## src/rtl/key_entry_strobe_pkg.sv

```systemverilog
// ----------------------------------------------------------------------------
// key_entry_strobe_pkg
//   Shared FSM state encoding and default debounce length for key_entry_strobe.
//   Revision: 1.0
// ----------------------------------------------------------------------------
`default_nettype none

package key_entry_strobe_pkg;

  typedef enum logic [1:0] {
    IDLE         = 2'd0,
    WAIT_PRESS   = 2'd1,
    PRESSED      = 2'd2,
    WAIT_RELEASE = 2'd3
  } state_t;

  // 10 ms of stable level at 50 MHz
  localparam int unsigned c_DEB_CYCLES_DEF = 500000;

endpackage

`default_nettype wire

```

## src/rtl/key_entry_strobe_sync_2ff.sv

```systemverilog
// ----------------------------------------------------------------------------
// key_entry_strobe_sync_2ff
//   Two-flop synchroniser for asynchronous level inputs, parameterised width.
//   Revision: 1.0
// ----------------------------------------------------------------------------
`default_nettype none

module key_entry_strobe_sync_2ff #(
  parameter int unsigned WIDTH = 1
) (
  input  logic             CLK,
  input  logic             RST,
  input  logic [WIDTH-1:0] din,
  output logic [WIDTH-1:0] dout
);

  logic [WIDTH-1:0] r_meta;
  logic [WIDTH-1:0] r_sync;

  always_ff @(posedge CLK or negedge RST) begin
    if (!RST) begin
      r_meta <= '0;
      r_sync <= '0;
    end else begin
      r_meta <= din;
      r_sync <= r_meta;
    end
  end

  assign dout = r_sync;

endmodule

`default_nettype wire

```

## src/rtl/key_entry_strobe.sv

```systemverilog
// ----------------------------------------------------------------------------
// key_entry_strobe
//   Debounces an enter button and emits one CE_O strobe per press with the
//   switch nibble captured at acceptance; also counts presses.
//   Revision: 1.0
// ----------------------------------------------------------------------------
`default_nettype none

module key_entry_strobe
  import key_entry_strobe_pkg::*;
#(
  parameter int unsigned DEB_CYCLES = c_DEB_CYCLES_DEF,
  parameter int unsigned CNT_W      = 24
) (
  input  logic       CLK,
  input  logic       RST,
  input  logic       BTN,
  input  logic [3:0] SW,
  output logic [3:0] DAT_O,
  output logic       CE_O,
  output logic       BUSY,
  output logic [7:0] KEY_CNT
);

  localparam logic [CNT_W-1:0] c_DEB_LAST = CNT_W'(DEB_CYCLES - 1);

  logic       w_btn_s;
  logic [3:0] w_sw_s;

  state_t           r_state,   w_state_nxt;
  logic [CNT_W-1:0] r_deb_cnt, w_deb_cnt_nxt;
  logic [3:0]       r_dat,     w_dat_nxt;
  logic             r_ce,      w_ce_nxt;
  logic [7:0]       r_key_cnt, w_key_cnt_nxt;

  key_entry_strobe_sync_2ff #(.WIDTH(1)) u_sync_btn (
    .CLK  (CLK),
    .RST  (RST),
    .din  (BTN),
    .dout (w_btn_s)
  );

  key_entry_strobe_sync_2ff #(.WIDTH(4)) u_sync_sw (
    .CLK  (CLK),
    .RST  (RST),
    .din  (SW),
    .dout (w_sw_s)
  );

  always_ff @(posedge CLK or negedge RST) begin
    if (!RST) begin
      r_state   <= IDLE;
      r_deb_cnt <= '0;
      r_dat     <= '0;
      r_ce      <= 1'b0;
      r_key_cnt <= '0;
    end else begin
      r_state   <= w_state_nxt;
      r_deb_cnt <= w_deb_cnt_nxt;
      r_dat     <= w_dat_nxt;
      r_ce      <= w_ce_nxt;
      r_key_cnt <= w_key_cnt_nxt;
    end
  end

  always_comb begin
    w_state_nxt   = r_state;
    w_deb_cnt_nxt = r_deb_cnt;
    w_dat_nxt     = r_dat;
    w_ce_nxt      = 1'b0;
    w_key_cnt_nxt = r_key_cnt;
    case (r_state)
      IDLE: begin
        if (w_btn_s) begin
          w_state_nxt   = WAIT_PRESS;
          w_deb_cnt_nxt = '0;
        end
      end
      WAIT_PRESS: begin
        if (!w_btn_s) begin
          w_state_nxt = IDLE;
        end else if (r_deb_cnt == c_DEB_LAST) begin
          // Switch value is captured exactly once, at acceptance
          w_state_nxt   = PRESSED;
          w_dat_nxt     = w_sw_s;
          w_ce_nxt      = 1'b1;
          w_key_cnt_nxt = r_key_cnt + 8'd1;
        end else begin
          w_deb_cnt_nxt = r_deb_cnt + CNT_W'(1);
        end
      end
      PRESSED: begin
        if (!w_btn_s) begin
          w_state_nxt   = WAIT_RELEASE;
          w_deb_cnt_nxt = '0;
        end
      end
      WAIT_RELEASE: begin
        if (w_btn_s) begin
          w_state_nxt = PRESSED;
        end else if (r_deb_cnt == c_DEB_LAST) begin
          w_state_nxt = IDLE;
        end else begin
          w_deb_cnt_nxt = r_deb_cnt + CNT_W'(1);
        end
      end
      default: w_state_nxt = IDLE;
    endcase
  end

  assign DAT_O   = r_dat;
  assign CE_O    = r_ce;
  assign BUSY    = (r_state != IDLE);
  assign KEY_CNT = r_key_cnt;

endmodule

`default_nettype wire

```

## config.mk

```make
export PLATFORM = ihp-sg13g2
export DESIGN_NAME = key_entry_strobe
export DESIGN_NICKNAME = d
export VERILOG_FILES = /design/src/rtl/key_entry_strobe_pkg.sv /design/src/rtl/key_entry_strobe_sync_2ff.sv /design/src/rtl/key_entry_strobe.sv
export SDC_FILE = /design/constraint.sdc
export NUM_CORES = 1
export LEC_CHECK = 0
export BUFFER_PORTS_ARGS = -buffer_cell sg13g2_buf_2
export CAP_MARGIN = 20
export CORE_MARGIN = 20
export CORE_UTILIZATION = 45
export DETAILED_ROUTE_END_ITERATION = 16
export PLACE_DENSITY = 0.67
export SETUP_SLACK_MARGIN = 0.4
export SLEW_MARGIN = 15
export SYNTH_ARGS = -nofsm -noshare
export SYNTH_HDL_FRONTEND = slang
export SYNTH_SLANG_ARGS = --single-unit
export TNS_END_PERCENT = 5
```

## constraint.sdc

```tcl
create_clock -name CLK -period 1.15 [get_ports CLK]
set_input_delay 0.1725 -clock CLK [delete_from_list [all_inputs] [get_ports CLK]]
set_output_delay 0.1725 -clock CLK [all_outputs]
set_load 0.02 [all_outputs]
```

==> flow_metrics.tcl, run 1 <==
set metrics [dict create \
    clkSinkCount 49 \
    core.rowCount 25 \
    fin_worst_hold_slack_ns 0.1722 \
    route.top_layer_used "Metal5" \
    power.density_cell_area_nw_per_um2 585.6 \
    setup_failing_eps_final 35 \
    crit_slowest_cell "dfrbpq_2" \
    vdd_ir_drop_max_mv 5.426 \
    p_leak_nw 266.5 \
    cts_buffer_depth 2 \
    dominant_delay_contributor_by_cell_family_on_the_critical_path "simple AND/OR/NAND/NOR gates" \
    grt_total_usage_pct 5.838 \
    first_global_vias 2084 \
    cts.repair_timing.setup_buffer_count 0 \
    synth_largest_type_area_fraction_pct 53.52 \
    drive_gt1_share_pct 21.69 \
    maxCapViolations 0 \
    worst_hold_path_type "in -> async" \
    slowest_delay_ns 0.20 \
    ys_seq_area_share_pct 53.52 \
    synth_most_common_cell "dfrbpq_1" \
    design.portCount 21 \
    fanout_violations 0 \
    synth_fp_nets 257 \
    hold_violations 0 \
    drt_wl_total_um 8103 \
    design.core.area_sq_um 9390 \
    clkSlewWorstSetupHoldPaths_ns 0.05 \
    cts-buffers-inserted 9 \
    chipWidth_um 139.8 \
    antennaDiodeCount 0 \
    hpwl_um 6060 \
    avg_wl_per_cell_um 22.83 \
    rrSetupSlack_ns -0.15 \
    final.setup.tns_ns -2.479 \
    postSynthAreaPerCell_sq_um 17.94 \
    wire_length_of_the_first_global_routing_pass_um 12870 \
    wl_metal2_um 4359 \
    clockRootBuffer "buf_4" \
    final-max-slew-violation-count 0 \
    final.setup_skew_ns 0.004547 \
    cts_tree "done" \
    final_critical_path_setup_slack_ns -0.1498 \
    gp_routability_congestion 0.4720 \
    full_die_area_sq_um 19550 \
    yosys-top-cells-count "dfrbpq_1, nand3_1, o21ai_1" \
    via_per_inst 6.079 \
    synthCells 250 \
    timing.slew.headroom_pct 90.32 \
    finish.instance_area_sq_um 5607 \
    clkLatencyLatePin_ns 0.23 \
    rsz0062_at_grt "true" \
    cp_max_fo 7 \
    drc 0 \
    portBuffers 20 \
    final.period_utilization_pct 113.0 \
    placedInstanceArea_sq_um 5225 \
    first_iter_violations 109 \
    max_slew.worst_pin.slew_ns 0.2426 \
    detail-route-antenna-nets 0 \
    grt_start_max_net_pins 9 \
    filler_cell_count 510 \
    fin_nets 357 \
    cts_htree_levels 3 \
    layout_min_cycle_time_ns 1.300 \
    dieHeight_um 139.8 \
    start_util_pct 47.77 \
    worst_setup_path_start_kind "flop" \
    cp_cell_sequence "or4_1 -> or4_1 -> nor3_2 -> buf_4 -> buf_8 -> or4_1 -> nand3_1" \
    postSynth.topFlopCell "dfrbpq_1" \
    arrival_time_at_the_worst_endpoint_ns 1.40 \
    ys_ff_latch 49 \
    cp.required_ns 1.26 \
    clock.fmax_ghz 0.7693 \
    violations "negative setup slack" \
    cell_accounting_for_the_most_synthesized_area "dfrbpq_1" \
    wl_metal4_um 332 \
    grt_antenna_before_repair 0 \
    synth.yosys.warnings 1 \
    well_tap_count 0 \
    netlist_top_cells_area "dfrbpq_1, nand3_1, o21ai_1, or4_1, mux2_1" \
    dp_slack_ns -0.1204 \
    global_route.overflow_total 0 \
    wl_metal3_um 3407 \
    crit_top_cell "or4_1" \
    vias 2158 \
    final_core_utilization_pct 59.71 \
    critical_path_class "reg -> reg" \
    netlist_area_sq_um 4485 \
    ys_types 29 \
    syn_to_final_growth_pct 25.00 \
    run_status "finished with violations" \
    first_pass_iters 4 \
    worst-path-buf-inv 2 \
    setup.worst_path.end_class "flop" \
]
-- repair_timing --
action / in CTS / in global routing
endpoints found under the setup margin: 46 / 48
hold endpoints to repair: 0 / 5
hold buffers: 0 / 5
resized for setup: 13 / 8
pin swaps: 11 / 6
-- cell type report --
cell class	instances	area, sq um	share of cell area, %
flip-flops and latches	49	2426	43.27
multi-input cells	180	1963	35.02
repair buffers	100	994.3	17.73
clock buffers	9	130.6	2.330
inverters	10	54.43	0.9709
clock inverters	7	38.10	0.6796
-- power by group --
group          switching, mW  total [mW]  internal (mW)
clock network          0.384       0.691          0.307
registers             0.0191        2.38           2.37
logic                  0.120       0.207         0.0865
-- stage by stage --
step / std cells / total power, mW
after detailed placement: 334 / 2.603
after global placement: 334 / 2.595
after CTS: 350 / 3.283
after floorplan: 250 / 2.501
after global routing: 355 / 3.379
final: 355 / 3.283
-- path summary, 6_finish.rpt --
kind                                         from                  end  cells past startpoint
worst max-delay path                 r_deb_cnt[7]        r_deb_cnt[23]                      7
worst min-delay path                          RST         r_deb_cnt[8]                      1
worst max register to register       r_deb_cnt[7]        r_deb_cnt[23]                      7
worst min register to register  u_sync_btn.r_meta      u_sync_btn.dout                      0
max in group asynchronous                     RST  u_sync_sw.r_meta[2]                      3
min in group CLK                u_sync_btn.r_meta      u_sync_btn.dout                      0
-- cell usage in the layout, fill, tap and decap left out --
master          n
nand3_1        34
and3_1          2
or2_1           2
nand2b_1       12
nor4_1          5
a21o_1          1
a21oi_1         3
nand4_1        12
dlygate4sd3_1   5
buf_8           9
nor3_2          4
xnor2_1         9
and4_1          1
buf_2          30
nor3_1          7
or3_2           1
dfrbpq_2       14
nor2_1         16
xor2_1          4
nand2_1        12
nor4_2          5
dfrbpq_1       35
mux2_1          9
a21oi_2         1
nand2_2         1
buf_1          53
nor2b_1         1
inv_1          17
or3_1           1
and2_1          1
nand3b_1        2
or4_1          12
o21ai_1        22
buf_4          12
-- kinds of logic (layout without fill, tap and decap cells) --
| group | after synthesis | after routing | synth area share, % |
|---|---|---|---|
| AND/OR/NAND/NOR | 131 | 131 | 29.73 |
| flip-flops | 49 | 49 | 53.52 |
| AO/OA/AOI/OAI | 27 | 27 | 5.542 |
| buffers and inverters | 21 | 126 | 3.358 |
| XOR/XNOR | 13 | 13 | 4.207 |
| multiplexers | 9 | 9 | 3.641 |
-- state kept, by name (all words and copies together), names as in the netlist --
register           count
CE_O                   1
DAT_O                  4
KEY_CNT                8
r_deb_cnt             24
r_state                2
u_sync_btn.dout        1
u_sync_btn.r_meta      1
u_sync_sw.dout         4
u_sync_sw.r_meta       4
-- worst reg2reg max path, stage by stage, from the launching register on --
cell,delay [ns]
dfrbpq_2,0.20
or4_1,0.20
or4_1,0.18
nor3_2,0.17
buf_4,0.17
buf_8,0.09
or4_1,0.08
nand3_1,0.09
-- layer usage --
metal	global-route usage (%)	vias to the layer above
Metal5	0	-
Metal4	0	2
Metal3	8.685	59
Metal2	15.52	943
Metal1	-	1154
Power figures use the tool's default switching activity.
==> inputs of run 2 (changes only) <==
--- a/config.mk
+++ b/config.mk
@@ -10,7 +10,7 @@
 export CORE_MARGIN = 20
 export CORE_UTILIZATION = 45
 export DETAILED_ROUTE_END_ITERATION = 16
-export PLACE_DENSITY = 0.67
+export PLACE_DENSITY = 0.77
 export SETUP_SLACK_MARGIN = 0.4
 export SLEW_MARGIN = 15
 export SYNTH_ARGS = -nofsm -noshare
==> run 2 against run 1 <==
Net effect:
- the flow still finishes with violations (negative setup slack)
- global-route usage up 0.24 points
- worst setup slack better by 0.0068 ns
- via count up 2.9%
- power up 0.15%
- critical path depth down 2
- combinational power about the same
- non-clock buffer count up 3
- wire length up 6.8%
- critical path type unchanged
- largest cell class unchanged
- largest power group unchanged
==> flow_metrics.tcl, run 2 (synthesis gave the netlist of run 1 again) <==
set metrics [dict create \
    setup_failing_eps_final 37 \
    antennaDiodeCount 0 \
    fanout_violations 0 \
    first_iter_violations 155 \
    slowest_delay_ns 0.26 \
    final.setup_skew_ns 0.007555 \
    maxCapViolations 0 \
    max_slew.worst_pin.slew_ns 0.2414 \
    arrival_time_at_the_worst_endpoint_ns 1.40 \
    dominant_delay_contributor_by_cell_family_on_the_critical_path "simple AND/OR/NAND/NOR gates" \
    sw_frac_of_total_pct 16.25 \
    full_die_area_sq_um 19550 \
    largest_reg_flops 24 \
    power.density_cell_area_nw_per_um2 582.5 \
    via_per_inst 6.201 \
    placedInstanceArea_sq_um 5229 \
    cp.required_ns 1.26 \
    cts-buffers-inserted 9 \
    cts_buffer_depth 2 \
    fin_nets 360 \
    cp_cell_sequence "or4_1 -> or4_1 -> or3_2 -> nor4_2 -> xor2_1" \
    timing.slew.headroom_pct 90.37 \
    portBuffers 20 \
    crit_top_cell "or4_1" \
    core.rowCount 25 \
    setup.worst_path.end_class "flop" \
    worst-path-buf-inv 0 \
    syn_to_final_growth_pct 25.85 \
    start_util_pct 47.77 \
    cts_htree_levels 3 \
    design.core.area_sq_um 9390 \
    power.sequential.fraction_pct 72.6 \
    final_critical_path_setup_slack_ns -0.1430 \
    vdd_ir_drop_max_mv 4.465 \
    final-max-slew-violation-count 0 \
    final.period_utilization_pct 112.4 \
    final_common_cell "buf_1" \
    violations "negative setup slack" \
    drt_wl_total_um 8655 \
    avg_wl_per_cell_um 24.18 \
    drive_gt1_share_pct 22.91 \
    layout.cells.most_common_list "buf_1, nand3_1, dfrbpq_1" \
    drc 0 \
    detail-route-antenna-nets 0 \
    clkSlewWorstSetupHoldPaths_ns 0.05 \
    clockRootBuffer "buf_4" \
    hold_violations 0 \
    clkSinkCount 49 \
    clkLatencyLatePin_ns 0.23 \
    final.setup.tns_ns -3.417 \
    combPwrFrac_pct 6.3 \
    p_leak_nw 270.9 \
    grt_antenna_before_repair 0 \
    p_switching_uw 534.3 \
    grt_total_usage_pct 6.075 \
    hpwl_um 6428 \
    run_status "finished with violations" \
    chipWidth_um 139.8 \
    rsz0062_at_grt "true" \
    worst_setup_path_start_kind "flop" \
    layout_min_cycle_time_ns 1.293 \
    worst_hold_path_type "in -> async" \
    first_global_vias 2203 \
    share_clk_of_total_power_pct 21.1 \
    critical_path_class "reg -> reg" \
    global_route.overflow_total 0 \
    design.portCount 21 \
    well_tap_count 0 \
    intPower_mw 2.753 \
    crit_slowest_cell "or3_2" \
    wire_length_of_the_first_global_routing_pass_um 13540 \
    vias 2220 \
    dieHeight_um 139.8 \
    gp_routability_congestion 0.4723 \
    cts_tree "done" \
    most_flop_heavy_register "r_deb_cnt" \
    grt_start_max_net_pins 9 \
    clock.fmax_ghz 0.7734 \
    first_pass_iters 4 \
    finish.instance_area_sq_um 5645 \
    cp_max_fo 5 \
]
==> run 2: cell count changes in the layout (fill, tap and decap cells not counted), moves of 2 or more <==
cell	delta
buf_1	+6
buf_2	-2
dfrbpq_1	-3
dfrbpq_2	+3
nor2_1	-2
nor2_2	+2
==> run 2: what timing repair did <==
action | CTS | global route
endpoints found under the setup margin | 45 | 50
resized for setup | 17 | 10
setup buffers | 3 | 0
gates cloned | 0 | 0
pin swaps | 17 | 9
endpoints found under the hold margin | 0 | 5
hold buffers | 0 | 5
==> run 2: worst paths after layout <==
| kind | startpoint | end | slack [ns] | depth (start not counted) |
|---|---|---|---|---|
| worst max-delay path | r_deb_cnt[9] | KEY_CNT[4] | -0.14 | 5 |
| worst min-delay path | RST | r_deb_cnt[16] | 0.18 | 1 |
| worst max register to register | r_deb_cnt[9] | KEY_CNT[4] | -0.14 | 5 |
| worst min register to register | u_sync_sw.r_meta[2] | u_sync_sw.dout[2] | 0.20 | 0 |
| max in group asynchronous | RST | KEY_CNT[7] | 0.57 | 3 |
| min in group CLK | u_sync_sw.r_meta[2] | u_sync_sw.dout[2] | 0.20 | 0 |
==> run 2: final cells by class <==
class | count | area, sq um
Clock buffer | 9 | 130.6
Clock inverter | 7 | 38.10
Fill cell | 485 | 3745
Inverter | 10 | 54.43
Multi-Input combinational cell | 180 | 1985
Sequential cell | 49 | 2431
Timing Repair Buffer | 103 | 1005
==> run 2: metrics by stage <==
| step | std cells | utilization, % | setup WS (ns) | total power [mW] | hold WS (ns) |
|---|---|---|---|---|---|
| after global routing | 358 | 60.12 | -0.2055 | 3.382 | 0.1757 |
| final | 358 | 60.12 | -0.1430 | 3.288 | 0.1833 |
| after global placement | 334 | 55.69 | -0.1012 | 2.589 | 0.1844 |
| after detailed placement | 334 | 55.69 | -0.1216 | 2.603 | 0.1842 |
| after floorplan | 250 | - | -0.03611 | 2.501 | 0.1836 |
| after CTS | 353 | 58.63 | -0.1215 | 3.289 | 0.01169 |
==> run 2: power groups by stage <==
stage / clock [mW] / combinational, mW / sequential (mW)
after global routing: 0.770 / 0.227 / 2.39
final: 0.693 / 0.208 / 2.39
after floorplan: 0 / 0.0739 / 2.43
after CTS: 0.712 / 0.194 / 2.38
after global placement: 0 / 0.177 / 2.41
after detailed placement: 0 / 0.187 / 2.42
==> run 2: routing by layer <==
metal	routed length, um	vias up	track usage, %
Metal1	-	1157	-
Metal2	4825	993	16.57
Metal3	3297	67	8.378
Metal4	500	3	0.4536
Metal5	32	-	0
==> inputs of run 3 (changes only) <==
--- a/config.mk
+++ b/config.mk
@@ -9,7 +9,9 @@
 export CAP_MARGIN = 20
 export CORE_MARGIN = 20
 export CORE_UTILIZATION = 45
+export CTS_CLUSTER_SIZE = 6
 export DETAILED_ROUTE_END_ITERATION = 16
+export GPL_TIMING_DRIVEN = 0
 export PLACE_DENSITY = 0.77
 export SETUP_SLACK_MARGIN = 0.4
 export SLEW_MARGIN = 15
==> run 3 against run 2 <==
Net effect:
- the flow still finishes with violations (negative setup slack)
- non-clock buffer count shrank 20
- final cell count shrank 5.6%
- combinational power shrank 2%
- clock power grew 2%
- hold slack gained 0.0080 ns
- sequential share of layout area shrank 0.97 points
- clock-buffer cell count is the same
- largest cell class unchanged
- fmax shrank 6.5%
- design area grew 2.9%
- clock skew grew 0.00054 ns
- sequential power is essentially flat
- register-to-register slack lost 0.09 ns
==> flow_metrics.tcl, run 3 (synthesis gave the netlist of run 1 again) <==
set metrics [dict create \
    dieHeight_um 139.8 \
    fanout_violations 0 \
    fin_nets 340 \
    first_iter_violations 151 \
    placedInstanceArea_sq_um 4852 \
    largest_reg_flops 24 \
    syn_to_final_growth_pct 29.53 \
    first_global_vias 2134 \
    critical_r2r_launch "r_deb_cnt[16]" \
    setup.worst_path.end_class "flop" \
    drc 0 \
    well_tap_count 0 \
    cp_max_fo 8 \
    drt_wl_total_um 9852 \
    design.core.area_sq_um 9390 \
    wire_length_of_the_first_global_routing_pass_um 14560 \
    final.period_utilization_pct 120.3 \
    grt_total_usage_pct 6.700 \
    layout_min_cycle_time_ns 1.383 \
    maxCapViolations 0 \
    dp_slack_ns -0.6971 \
    avg_wl_per_cell_um 29.15 \
    design.portCount 21 \
    hold_start "u_sync_sw.r_meta[1]" \
    finalNonFillerCells 338 \
    final-max-slew-violation-count 0 \
    p_leak_nw 273.1 \
    core.rowCount 25 \
    clkSinkCount 49 \
    clock.fmax_ghz 0.7230 \
    gp_routability_congestion 0.4712 \
    worst_setup_path_startpoint "r_deb_cnt[16]" \
    vdd_ir_drop_max_mv 6.025 \
    grt_start_max_net_pins 9 \
    cp.required_ns 1.27 \
    most_flop_heavy_register "r_deb_cnt" \
    hold_violations 0 \
    cts-buffers-inserted 9 \
    arrival_time_at_the_worst_endpoint_ns 1.50 \
    final.setup_skew_ns 0.008094 \
    vias 2341 \
    full_die_area_sq_um 19550 \
    rsz0062_at_grt "true" \
    global_route.overflow_total 0 \
    final_critical_path_setup_slack_ns -0.2330 \
    first_pass_iters 4 \
    numPlacedInstances 289 \
    violations "negative setup slack" \
    antennaDiodeCount 0 \
    chipWidth_um 139.8 \
    slowest_delay_ns 0.22 \
    start_util_pct 47.77 \
    setup_failing_eps_final 37 \
    worst_setup_path_start_kind "flop" \
    filler_cell_count 441 \
    power_mw 3.321 \
    drive_gt1_share_pct 29.59 \
    clkLatencyLatePin_ns 0.24 \
    detail-route-antenna-nets 0 \
    layout.cells.most_common_list "nand3_1, buf_2, dfrbpq_2" \
    portBuffers 20 \
    grt_antenna_before_repair 0 \
    run_status "finished with violations" \
    cts_tree "done" \
    crit_slowest_cell "dfrbpq_2" \
    cts_htree_levels 3 \
    via_per_inst 6.926 \
    max_slew.worst_pin.slew_ns 0.3630 \
    timing.slew.headroom_pct 85.52 \
    clkSlewWorstSetupHoldPaths_ns 0.05 \
    power.density_cell_area_nw_per_um2 571.7 \
    critical_path_class "reg -> reg" \
    clockRootBuffer "buf_4" \
    worst_hold_path_type "reg -> reg" \
    cp_cell_sequence "nand4_1 -> or4_1 -> nor3_2 -> buf_2 -> buf_8 -> nand3_1 -> xnor2_1" \
    cts_buffer_depth 2 \
    hpwl_um 6087 \
    finish.instance_area_sq_um 5810 \
]
run 3: cell types whose count changed in the layout (fill, tap and decap cells not counted), sizes merged:
cell | before | now
buf | 107 | 87
run 3: through the flow:
step	utilization [%]	setup TNS, ns	hold slack [ns]
after global placement	50.20	-4.194	0.1840
after CTS	59.50	-5.136	0.008926
after detailed placement	51.67	-14.84	0.1842
final	61.87	-5.855	0.1913
after global routing	61.87	-8.128	0.2001
after floorplan	-	-0.3439	0.1836
run 3: worst paths after layout:
path | end | slack (ns) | cells past startpoint
worst max-delay path | KEY_CNT[6] | -0.23 | 7
min in group asynchronous | r_deb_cnt[3] | 0.28 | 2
worst min-delay path | u_sync_sw.dout[1] | 0.19 | 0
max in group asynchronous | u_sync_sw.dout[0] | 0.51 | 4
worst min register to register | u_sync_sw.dout[1] | 0.19 | 0
worst max register to register | KEY_CNT[6] | -0.23 | 7
run 3: metal layers:
| layer | track usage, % | routed length [um] |
|---|---|---|
| Metal3 | 8.812 | 3781 |
| Metal5 | 0 | 0 |
| Metal2 | 18.95 | 5243 |
| Metal4 | 0.3820 | 827 |
run 3: cell type report:
cell class | instances | area, sq um | area share (%)
Sequential cell | 49 | 2446 | 42.10
Multi-Input combinational cell | 180 | 1967 | 33.85
Timing Repair Buffer | 72 | 936.2 | 16.11
Buffer | 11 | 237.7 | 4.091
Clock buffer | 9 | 130.6 | 2.249
Inverter | 10 | 54.43 | 0.9369
Clock inverter | 7 | 38.10 | 0.6558
run 3: repair_timing:
item / in CTS / in global routing
setup buffers: 21 / 7
hold buffers: 0 / 5
gates cloned: 0 / 0
endpoints found under the hold margin: 0 / 5
pin swaps: 19 / 19
resized for setup: 53 / 22
endpoints found under the setup margin: 58 / 59
run 3: power by group:
group	switching [mW]	internal (mW)	total [mW]
combinational	0.108	0.0951	0.203
sequential	0.0425	2.37	2.41
clock	0.400	0.307	0.707
run 3: critical path, delay by kind of cell, from the launching register on:
family | cells | cell delay, ns
DFF | 1 | 0.22
buffers and inverters | 2 | 0.23
xor gates and xnor gates | 1 | 0.13
and+or+nand+nor | 4 | 0.68
